**src/rtl/avr_pkg.sv**
```systemverilog
// Shared definitions for the FPGA-to-AVR link: state encoding, frame size and default clocking.
// Frame size depends on AVR_TX_PARITY_EN (even parity bit inserted before the stop bit).
package avr_pkg;

    typedef enum logic [2:0] {
        IDLE,
        START,
        DATA,
        PARITY,
        STOP
    } tx_state_t;

    localparam int DEFAULT_CLK_FREQ = 50_000_000;
    localparam int DEFAULT_BAUD     = 500_000;

`ifdef AVR_TX_PARITY_EN
    localparam int FRAME_BITS = 11;
`else
    localparam int FRAME_BITS = 10;
`endif

endpackage

```
**src/rtl/sync2.sv**
```systemverilog
// Two-flop synchroniser for single-bit AVR pins; q lags d by two clocks.
// RESET_VAL lets a pin start in its "safe" level (e.g. busy asserted).
module sync2 #(
    parameter logic RESET_VAL = 1'b0
) (
    input  logic clk,
    input  logic rst,
    input  logic d,
    output logic q
);

    logic meta;

    always_ff @(posedge clk) begin
        if (!rst) begin
            meta <= RESET_VAL;
            q    <= RESET_VAL;
        end else begin
            meta <= d;
            q    <= meta;
        end
    end

endmodule

```
**src/rtl/avr_serial_tx.sv**
```systemverilog
// UART transmitter towards the AVR: 8N1 LSB first, gated by avr_ready and the AVR busy pin.
// Define AVR_TX_PARITY_EN to append an even parity bit (8E1, 11-bit frame).
module avr_serial_tx
    import avr_pkg::*;
#(
    parameter int CLK_FREQ = DEFAULT_CLK_FREQ,
    parameter int BAUD     = DEFAULT_BAUD
) (
    input  logic       clk,
    input  logic       rst,
    input  logic       avr_ready,
    input  logic       block,
    input  logic [7:0] data,
    input  logic       new_data,
    output logic       busy,
    output logic       tx
);

    localparam int CLK_PER_BIT = CLK_FREQ / BAUD;
    localparam int CNT_W       = (CLK_PER_BIT > 1) ? $clog2(CLK_PER_BIT) : 1;
    localparam logic [CNT_W-1:0] CNT_LAST = CNT_W'(CLK_PER_BIT - 1);

    tx_state_t        state, state_n;
    logic [CNT_W-1:0] cnt, cnt_n;
    logic [2:0]       bit_idx, bit_idx_n;
    logic [7:0]       shift, shift_n;
    logic             tx_n;
    logic             block_s;
    logic             bit_done;

    // block starts high so nothing is sent until the AVR pin has really been sampled.
    sync2 #(.RESET_VAL(1'b1)) u_block_sync (
        .clk (clk),
        .rst (rst),
        .d   (block),
        .q   (block_s)
    );

    assign bit_done = (cnt == CNT_LAST);

    // tx_n is derived from the current state, so the line lags the FSM by one clock.
    always_comb begin
        state_n   = state;
        cnt_n     = bit_done ? '0 : cnt + CNT_W'(1);
        bit_idx_n = bit_idx;
        shift_n   = shift;
        tx_n      = 1'b1;
        case (state)
            IDLE: begin
                cnt_n = '0;
                if (new_data && !busy) begin
                    shift_n = data;
                    state_n = START;
                end
            end
            START: begin
                tx_n = 1'b0;
                if (bit_done) begin
                    state_n   = DATA;
                    bit_idx_n = 3'd0;
                end
            end
            DATA: begin
                tx_n = shift[bit_idx];
                if (bit_done) begin
                    if (bit_idx == 3'd7) begin
`ifdef AVR_TX_PARITY_EN
                        state_n = PARITY;
`else
                        state_n = STOP;
`endif
                    end else begin
                        bit_idx_n = bit_idx + 3'd1;
                    end
                end
            end
`ifdef AVR_TX_PARITY_EN
            PARITY: begin
                tx_n = ^shift;
                if (bit_done) state_n = STOP;
            end
`endif
            STOP: begin
                tx_n = 1'b1;
                if (bit_done) state_n = IDLE;
            end
            default: begin
                state_n = IDLE;
                cnt_n   = '0;
            end
        endcase
    end

    // busy looks at the next state so a finished frame frees the line after one idle clock.
    always_ff @(posedge clk) begin
        if (!rst) begin
            state   <= IDLE;
            cnt     <= '0;
            bit_idx <= '0;
            shift   <= '0;
            tx      <= 1'b1;
            busy    <= 1'b1;
        end else begin
            state   <= state_n;
            cnt     <= cnt_n;
            bit_idx <= bit_idx_n;
            shift   <= shift_n;
            tx      <= tx_n;
            busy    <= (state_n != IDLE) || block_s || !avr_ready;
        end
    end

endmodule
```
**config.mk**
```make
export PLATFORM = ihp-sg13g2
export DESIGN_NAME = avr_serial_tx
export DESIGN_NICKNAME = d
export VERILOG_FILES = /design/src/rtl/avr_pkg.sv /design/src/rtl/sync2.sv /design/src/rtl/avr_serial_tx.sv
export SDC_FILE = /design/constraint.sdc
export NUM_CORES = 1
export LEC_CHECK = 0
export BUFFER_PORTS_ARGS = -buffer_cell sg13g2_buf_2
export CORE_MARGIN = 24
export CORE_UTILIZATION = 55
export DETAILED_ROUTE_END_ITERATION = 12
export GPL_TIMING_DRIVEN = 0
export PLACE_DENSITY = 0.75
export SLEW_MARGIN = 0
export SYNTH_ARGS = -nofsm -noshare
export SYNTH_HDL_FRONTEND = slang
export SYNTH_SLANG_ARGS = --single-unit
```
**constraint.sdc**
```tcl
create_clock -name clk -period 2.1 [get_ports clk]
set_input_delay 0.42 -clock clk [delete_from_list [all_inputs] [get_ports clk]]
set_output_delay 0.42 -clock clk [all_outputs]
set_load 0.05 [all_outputs]
```
* Word-level counts from Yosys, hierarchy flattened *
Index checks and enable logic that the tools add are counted.

cells by class
  add/subtract/negate cells = 2
  $mul = 0
  div/mod/pow operators = 0
  $lt $le $gt $ge = 1
  equal/unequal tests = 8
  shift operators = 0
  mux-type cells = 13
  bitwise logic cells = 2
  reductions and logical operators = 12

operators with widths
  cell                 count
  $mux 3               8
  $pmux 3 s4           1
  $add 7x1->7 const B  1
  $eq 7x7->1 const B   1
  $eq 3x3->1 const B   2
  $ne 2x2->1 const B   3
  $pmux 3 s2           1
  $reduce_or 3->1      2
  $lt 3x4->1 const B   1
  $reduce_and 4->1     1
  $add 3x1->3 const B  1
  $bmux 1 s3           1
  $eq 3x1->1 const B   1
  $eq 3x2->1 const B   1
  $logic_not 3->1      1
  $reduce_bool 3->1    1
  $logic_not 1->1      2
  $logic_or 1x1->1     2
  $not 1->1            2
  $pmux 1 s2           1
  $reduce_and 2->1     1
  $reduce_bool 2->1    1
  $logic_and 1x1->1    1
  $mux 1               1

storage, ports and cells
  bits in registers = 25
  bits in latches = 0
  bits in writable memories = 0
  memory bits (read-only) = 0
  output and inout bits = 2
  word-level logic and storage cells = 46
  memories = 0

* Longest topological paths before layout *
Gate-level depths: netlist of the first run.

  word-level depth = 7
  depth in mapped cells = 7

* Cells and area by module *
A second synthesis of the first run with hierarchy kept.

second synthesis, totals
  cell total of the unflattened synthesis = 128
  area, all modules = 2266.1 um^2

by module, submodules not included
  module         times used  cells an instance  area each (um^2)
  avr_serial_tx  1           123                2142.8
  sync2          1           5                  123.4

* Worst setup path after synthesis of the first run *
No wires, ideal clock.

  path kind = input to register
  start = input port new_data
  end = register busy
  data arrival time = 0.837 ns
  data required time = 1.973 ns
  slack = 1.136 ns
  stages on the path = 5
  path buffers = 2
  cell sequence = and3_1 > buf_8 > buf_8 > nor4_2 > nand3_1

between the ends
  longest elaborated chain between the ends = 6

ends and longest elaborated chain
  element                         RTL line              source
  start: declaration              avr_serial_tx.sv:14   input logic new_data,
  $logic_and 1x1->1               avr_serial_tx.sv:51   if (new_data && !busy) begin
  $mux 3                          avr_serial_tx.sv:51
  $pmux 3 s4                      avr_serial_tx.sv:48   case (state)
  $reduce_bool 3->1               avr_serial_tx.sv:109  busy <= (state_n != IDLE) || block_s || !avr_ready;
  $logic_or 1x1->1 (2 in series)  avr_serial_tx.sv:109
  end signal: assignment          avr_serial_tx.sv:109
  end: declaration                avr_serial_tx.sv:15   output logic busy,

Every way passes these cells.
A chain may end at the register's enable or synchronous reset.

* Worst setup path in the final report of the first run *
  start = register state[0]
  end = register shift[3]

between the ends
  longest elaborated chain between the ends = 2

ends and longest elaborated chain
  element                            RTL line              source
  start: declaration                 avr_serial_tx.sv:23   tx_state_t state, state_n;
  start signal: assignment           avr_serial_tx.sv:104  state <= state_n;
  $logic_not 3->1                    avr_serial_tx.sv:48
  $reduce_and 2->1 (no source line)  -
  end signal: assignment             avr_serial_tx.sv:107  shift <= shift_n;
  end: declaration                   avr_serial_tx.sv:26   logic [7:0] shift, shift_n;

Every way passes these cells.

==> metrics.md, run 1 <==
| Metric | Value |
|---|---|
| Outcome | finished clean |
| PnR worst setup slack | 0.591 ns |
| Worst EP arrival | 1.59 ns |
| Post-layout min period | 1.51 ns |
| Layout area overhead | 16.4% |
| Max-slew violation count | 0 |
| Most area-consuming cells after synthesis | dfrbpq_1, nand2b_1, a21oi_1 |
| Worst-margin pin slew | 0.252 ns |
| Max layer used | Metal4 |
| Max Freq | 0.663 GHz |
| Post-DP HPWL | 2810 um |
| Worst r2r src | state[0] |
| Hold path startpoint | u_block_sync.meta |
| Setup violations, final | 0 |
| Avg Synthesized Cell Area | 18.1 sq um |
| Vias in the first global route | 1,071 |
| Initial antenna violation count | 0 |
| Post-Synthesis Cells | 132 |
| Final hold vios | 0 |
| Register area share after synthesis | 0.514 |
| Worst Clk Skew | 0.00888 ns |
| Synth Flop Type | dfrbpq_1 |
| IO buf count | 14 |
| Largest net degree at the start of global routing | 9 |
| CTS resizes | 0 |
| Worst skew pair latency | 0.21 ns |
| Worst setup SP type | flop |
| Die Span X | 114 um |
| Post-Syn Area | 2380 sq um |
| Initial Util | 0.599 |
| Power per cell area | 292 nW/um^2 |
| Global Route Usage Sum | 0.0429 |
| Drt via density | 5.32 |
| # Post-CTS Setup Buffers | 0 |
| Crit. Startpoint | state[0] |
| Clk sinks | 25 |
| Max-fanout violation count | 0 |
| CTS Buf Count | 5 |
| Crit-path max FO | 8 |
| Yosys Warn Count | 1 |
| Max Cap Viol | 0 |
| Die area | 13,000 sq um |
| Cell Chain, Critical Path | buf_8 -> buf_1 -> nor2_1 -> and3_1 -> buf_8 -> buf_1 -> buf_8 -> buf_1 -> nand2_1 -> a21oi_1 |
| # rows | 16 |
| CP max stage cell | dfrbpq_1 |
| Routed Antenna Nets | 0 |
| Routed Metal2 length | 2030 um |
| Drt first pass iters | 4 |
| RSZ-0062 raised after global routing | false |
| Synth top cells by count | dfrbpq_1, nand2b_1, nand2_1, nor2_1, a21oi_1 |
| Worst path bufs/invs | 6 |
| GPL Wtd Cong | 0.478 |
| HP Class | reg -> reg |
| Metal4 WL | 26 um |
| CTS clk-pin slew, worst paths | 0.08 ns |
| Placed Cells | 174 |
| First-pass GRT wire length | 6100 um |
| Share of cells above drive strength 1 | 0.159 |
| Slew headroom | 0.900 |
| Ports | 15 |
| Top Family by Delay on Critical Path | buffers and inverters |
| Unique cell type count in the Yosys netlist | 31 |
| Routed wire length | 3600 um |
| Hold Buf Count CTS | 0 |
| Fin crit share | 0.719 |
| Core area | 3980 sq um |
| Worst IR Drop VDD | 2740 uV |
| Routed WL per cell | 19.8 um |
| Non-filler cells, final | 182 |
| Hold WS | 0.279 ns |
| Routed via count | 969 |
| Setup TNS | 0 ns |
| Share of the synthesized area in the top cell type | 0.514 |
| GR Overflow Total | 0 |
| CTS tree | done |
| Crit. End Element | flop |
| Nets@finish | 194 |
| WS Path Type | reg -> reg |
| Die H | 114 um |
| WL Metal3 | 1540 um |
| Register bit total from synthesis | 25 |
| Worst path required time | 2.18 ns |
| N_diodes | 0 |
| Largest stage delay on the critical path | 0.20 ns |
| Most common cell in the netlist | dfrbpq_1 |
| Clk buf depth | 2 |
| Post-synth top area cell | dfrbpq_1 |
| Root Driver | buf_2 |
| Tapcells | 0 |
| # DRC | 0 |
| Initial DRC count | 29 |
| H-tree depth | 2 |
| P_leak | 89.3 nW |
| DP Worst Slack | 0.618 ns |
[final cells by class]
type / count / area (sq um)
sequential: 25 / 1220
inverter: 3 / 16.3
tie: 25 / 181
fill: 186 / 1200
timing repair buffer: 18 / 156
buffer: 7 / 125
clock buffer: 5 / 45.4
multi-input combinational: 96 / 1010
clock inverter: 3 / 16.3
[path summary, 6_finish.rpt]
| kind | cells past startpoint | slack, ns | endpoint |
|---|---|---|---|
| setup / recovery | 10 | 0.59 | shift[3] |
| hold / removal | 1 | 0.28 | u_block_sync.q |
| setup reg to reg | 10 | 0.59 | shift[3] |
| hold reg to reg | 1 | 0.28 | u_block_sync.q |
[registers in the layout, summed over array words and instances, names as in the netlist]
name	flops
cnt	7
shift	8
u_block_sync.meta	1
bit_idx	3
u_block_sync.q	1
busy	1
state	3
tx	1
[routing by layer]
layer | track usage | vias to the layer above
Metal5 | 0 | -
Metal4 | 0 | 0
Metal2 | 0.112 | 421
Metal3 | 0.0658 | 4
Metal1 | - | 544
[power breakdown]
group / switching, W / internal (W)
sequential: 0.000000780 / 0.000632
clock: 0.000102 / 0.0000522
combinational: 0.0000137 / 0.0000109
total: 0.000116 / 0.000695
[logic make-up (layout without fill, tap and decap cells)]
family	after synthesis	in the layout	share of synthesized area
flip-flops	25	25	0.514
AND/OR/NAND/NOR	66	66	0.256
AO/OA/AOI/OAI	18	18	0.0715
buffers and inverters	10	36	0.0594
multiplexers	4	4	0.0472
other	1	25	0.00304
XOR/XNOR	8	8	0.0487
[through the flow]
step                      instance area, sq um  total power (W)  utilization
after CTS                                 2780         0.000816        0.698
final                                     2780         0.000811        0.698
after global routing                      2780         0.000836        0.698
after detailed placement                  2710         0.000670        0.682
after global placement                    2690         0.000670        0.675
after floorplan                           2560         0.000660            -
[placed cells by master (no fill, tap or decap), drive strengths merged]
cell,n
nand4,4
nor3,2
a221oi,1
dfrbpq,25
inv,6
and2,3
tiehi,25
or3,1
nor4,2
nor2,14
o21ai,4
and4,1
buf,30
a21oi,12
xor2,5
xnor2,3
nand2b,16
nand3,5
nand2,13
a22oi,1
nand3b,2
mux4,2
mux2,2
and3,3
(Power assumes the default switching activity.)
==> inputs of run 2 (changes only) <==
--- a/config.mk
+++ b/config.mk
@@ -5,6 +5,7 @@
 export SDC_FILE = /design/constraint.sdc
 export NUM_CORES = 1
 export LEC_CHECK = 0
+export ABC_AREA = 1
 export BUFFER_PORTS_ARGS = -buffer_cell sg13g2_buf_2
 export CORE_MARGIN = 24
 export CORE_UTILIZATION = 55
==> constraint.sdc (replaced) <==
create_clock -name clk -period 1.4 [get_ports clk]
set_input_delay 0.28 -clock clk [delete_from_list [all_inputs] [get_ports clk]]
set_output_delay 0.28 -clock clk [all_outputs]
set_load 0.05 [all_outputs]
==> metrics.md, run 2 <==
| Metric | Value |
|---|---|
| Outcome | finished clean |
| Max-slew violation count | 0 |
| Cell Chain, Critical Path | nor2_1 -> nand4_1 -> buf_4 -> buf_1 -> buf_4 -> buf_1 -> o21ai_1 -> a21oi_1 |
| WS Path Type | reg -> reg |
| CP max stage cell | dfrbpq_1 |
| Synth Flop Type | dfrbpq_1 |
| Synth top cells by count | nand2_1, dfrbpq_1, nor2_1 |
| Drt via density | 5.40 |
| Root Driver | buf_2 |
| Fill cells | 200 |
| Routed WL per cell | 18.1 um |
| RSZ-0062 raised after global routing | false |
| Largest stage delay on the critical path | 0.24 ns |
| Max-fanout violation count | 0 |
| CTS Buf Count | 5 |
| Largest regs | shift: 8 flops, cnt: 7 flops |
| Global Route Usage Sum | 0.0456 |
| Post-layout min period | 1.22 ns |
| GPL Wtd Cong | 0.462 |
| # Post-CTS Setup Buffers | 0 |
| Worst Clk Skew | 0.00933 ns |
| Avg Synthesized Cell Area | 14.6 sq um |
| Share of the synthesized area in the top cell type | 0.509 |
| GR Overflow Total | 0 |
| Nets@finish | 226 |
| CTS tree | done |
| Initial DRC count | 64 |
| DP Worst Slack | 0.159 ns |
| Drt first pass iters | 4 |
| Post-Synthesis Cells | 165 |
| Slew headroom | 0.881 |
| Most area-consuming cells after synthesis | dfrbpq_1, nand2_1, nor2_1 |
| Non-filler cells, final | 214 |
| Clk sinks | 25 |
| Worst path bufs/invs | 4 |
| Crit-path max FO | 8 |
| Register bit total from synthesis | 25 |
| H-tree depth | 2 |
| P_leak | 83.9 nW |
| Routed via count | 1,155 |
| Ports | 15 |
| Core area | 3980 sq um |
| Register area share after synthesis | 0.509 |
| Worst EP arrival | 1.32 ns |
| PnR worst setup slack | 0.176 ns |
| Post-DP HPWL | 3160 um |
| Hold WS | 0.227 ns |
| Share of cells above drive strength 1 | 0.173 |
| Routed wire length | 3880 um |
| Worst path required time | 1.49 ns |
| Tapcells | 0 |
| Layout area overhead | 16.0% |
| Fin crit share | 0.874 |
| Most frequent cells in the layout | nand2_1, dfrbpq_1, tiehi |
| Setup violations, final | 0 |
| Number of flip-flops in the largest register | 8 |
| Top Family by Delay on Critical Path | buffers and inverters |
| Max Freq | 0.817 GHz |
| Yosys Warn Count | 1 |
| HP Class | in -> reg |
| CTS clk-pin slew, worst paths | 0.08 ns |
| Worst IR Drop VDD | 5230 uV |
| # DRC | 0 |
| Layout Utilization | 0.702 |
| Initial Util | 0.605 |
| Largest net degree at the start of global routing | 9 |
| Hold Buf Count CTS | 0 |
| Worst skew pair latency | 0.21 ns |
| CTS resizes | 0 |
| Crit. End Element | flop |
| Most common cell in the netlist | nand2_1 |
| Placed Cells | 206 |
| Initial antenna violation count | 0 |
| Final hold vios | 0 |
| Vias in the first global route | 1,166 |
| Unique cell type count in the Yosys netlist | 19 |
| Die H | 114 um |
| Post-Syn Area | 2410 sq um |
| Post-synth top area cell | dfrbpq_1 |
| Worst setup SP type | flop |
| IO buf count | 14 |
| Die Span X | 114 um |
| Setup TNS | 0 ns |
| Power per cell area | 436 nW/um^2 |
| Commonest non-fill, non-tap cell in the layout | nand2_1 |
| Routed Antenna Nets | 0 |
| Max Cap Viol | 0 |
| Worst-margin pin slew | 0.298 ns |
| Reg with most FFs | shift |
| Die area | 13,000 sq um |
| First-pass GRT wire length | 6520 um |
| Clk buf depth | 2 |
| # rows | 16 |
| N_diodes | 0 |
-- run 2: cell count changes in the layout (fill, tap and decap cells not counted), sizes merged, moves of 7 or more --
cell	before	now
a21oi	12	19
inv	6	27
nand2	13	30
nand2b	16	4
nand3	5	12
nor2	14	24
nor3	2	9
-- run 2: where the power goes --
group | switching [W] | total [W] | internal [W]
registers | 0.00000155 | 0.000952 | 0.000950
clock network | 0.000146 | 0.000225 | 0.0000782
logic | 0.0000236 | 0.0000401 | 0.0000165
total | 0.000171 | 0.00122 | 0.00104
-- run 2: worst reg2reg max path, stage delays in order, from the launching register on --
cell      delay, ns
dfrbpq_1       0.24
nor2_1         0.09
nand4_1        0.11
buf_4          0.11
buf_1          0.15
buf_4          0.12
buf_1          0.13
o21ai_1        0.11
a21oi_1        0.04
-- run 2: final cells by class --
class,count,area [sq um],area share
flip-flops and latches,25,1220,0.439
multi-input cells,111,974,0.349
tie cells,25,181,0.0650
repair buffers,17,149,0.0533
plain buffers,4,58.1,0.0208
clock buffers,5,45.4,0.0162
inverters,24,143,0.0513
clock inverters,3,16.3,0.00585
-- run 2: stage by stage --
stage                     instance area [sq um]  total power, W
after floorplan                            2580        0.000993
after detailed placement                   2730         0.00101
final                                      2790         0.00122
after global routing                       2790         0.00125
after CTS                                  2790         0.00122
after global placement                     2710         0.00101
-- run 2: kinds of logic (layout without fill, tap and decap cells) --
family	Yosys count	count (layout)	share of synthesized area
and+or+nand+nor	82	82	0.291
AOI/OAI and AO/OA	29	29	0.114
buffers and inverters	28	53	0.0836
DFF	25	25	0.509
other	1	25	0.00301
-- run 2: worst paths after layout --
path | start | to | slack, ns | cells after the start
min | block | u_block_sync.meta | 0.23 | 2
max | state[0] | shift[6] | 0.18 | 8
max reg2reg | state[0] | shift[6] | 0.18 | 8
min reg2reg | u_block_sync.meta | u_block_sync.q | 0.28 | 1
-- run 2: layer usage --
layer   wire length [um]  part of all wire  global-route usage  up-vias
Metal1                 -                 -                   -      623
Metal2              2010              0.52               0.118      494
Metal3              1700              0.44              0.0697       36
Metal4               167             0.043                   0        2
Metal5                 4            0.0010                   0        -
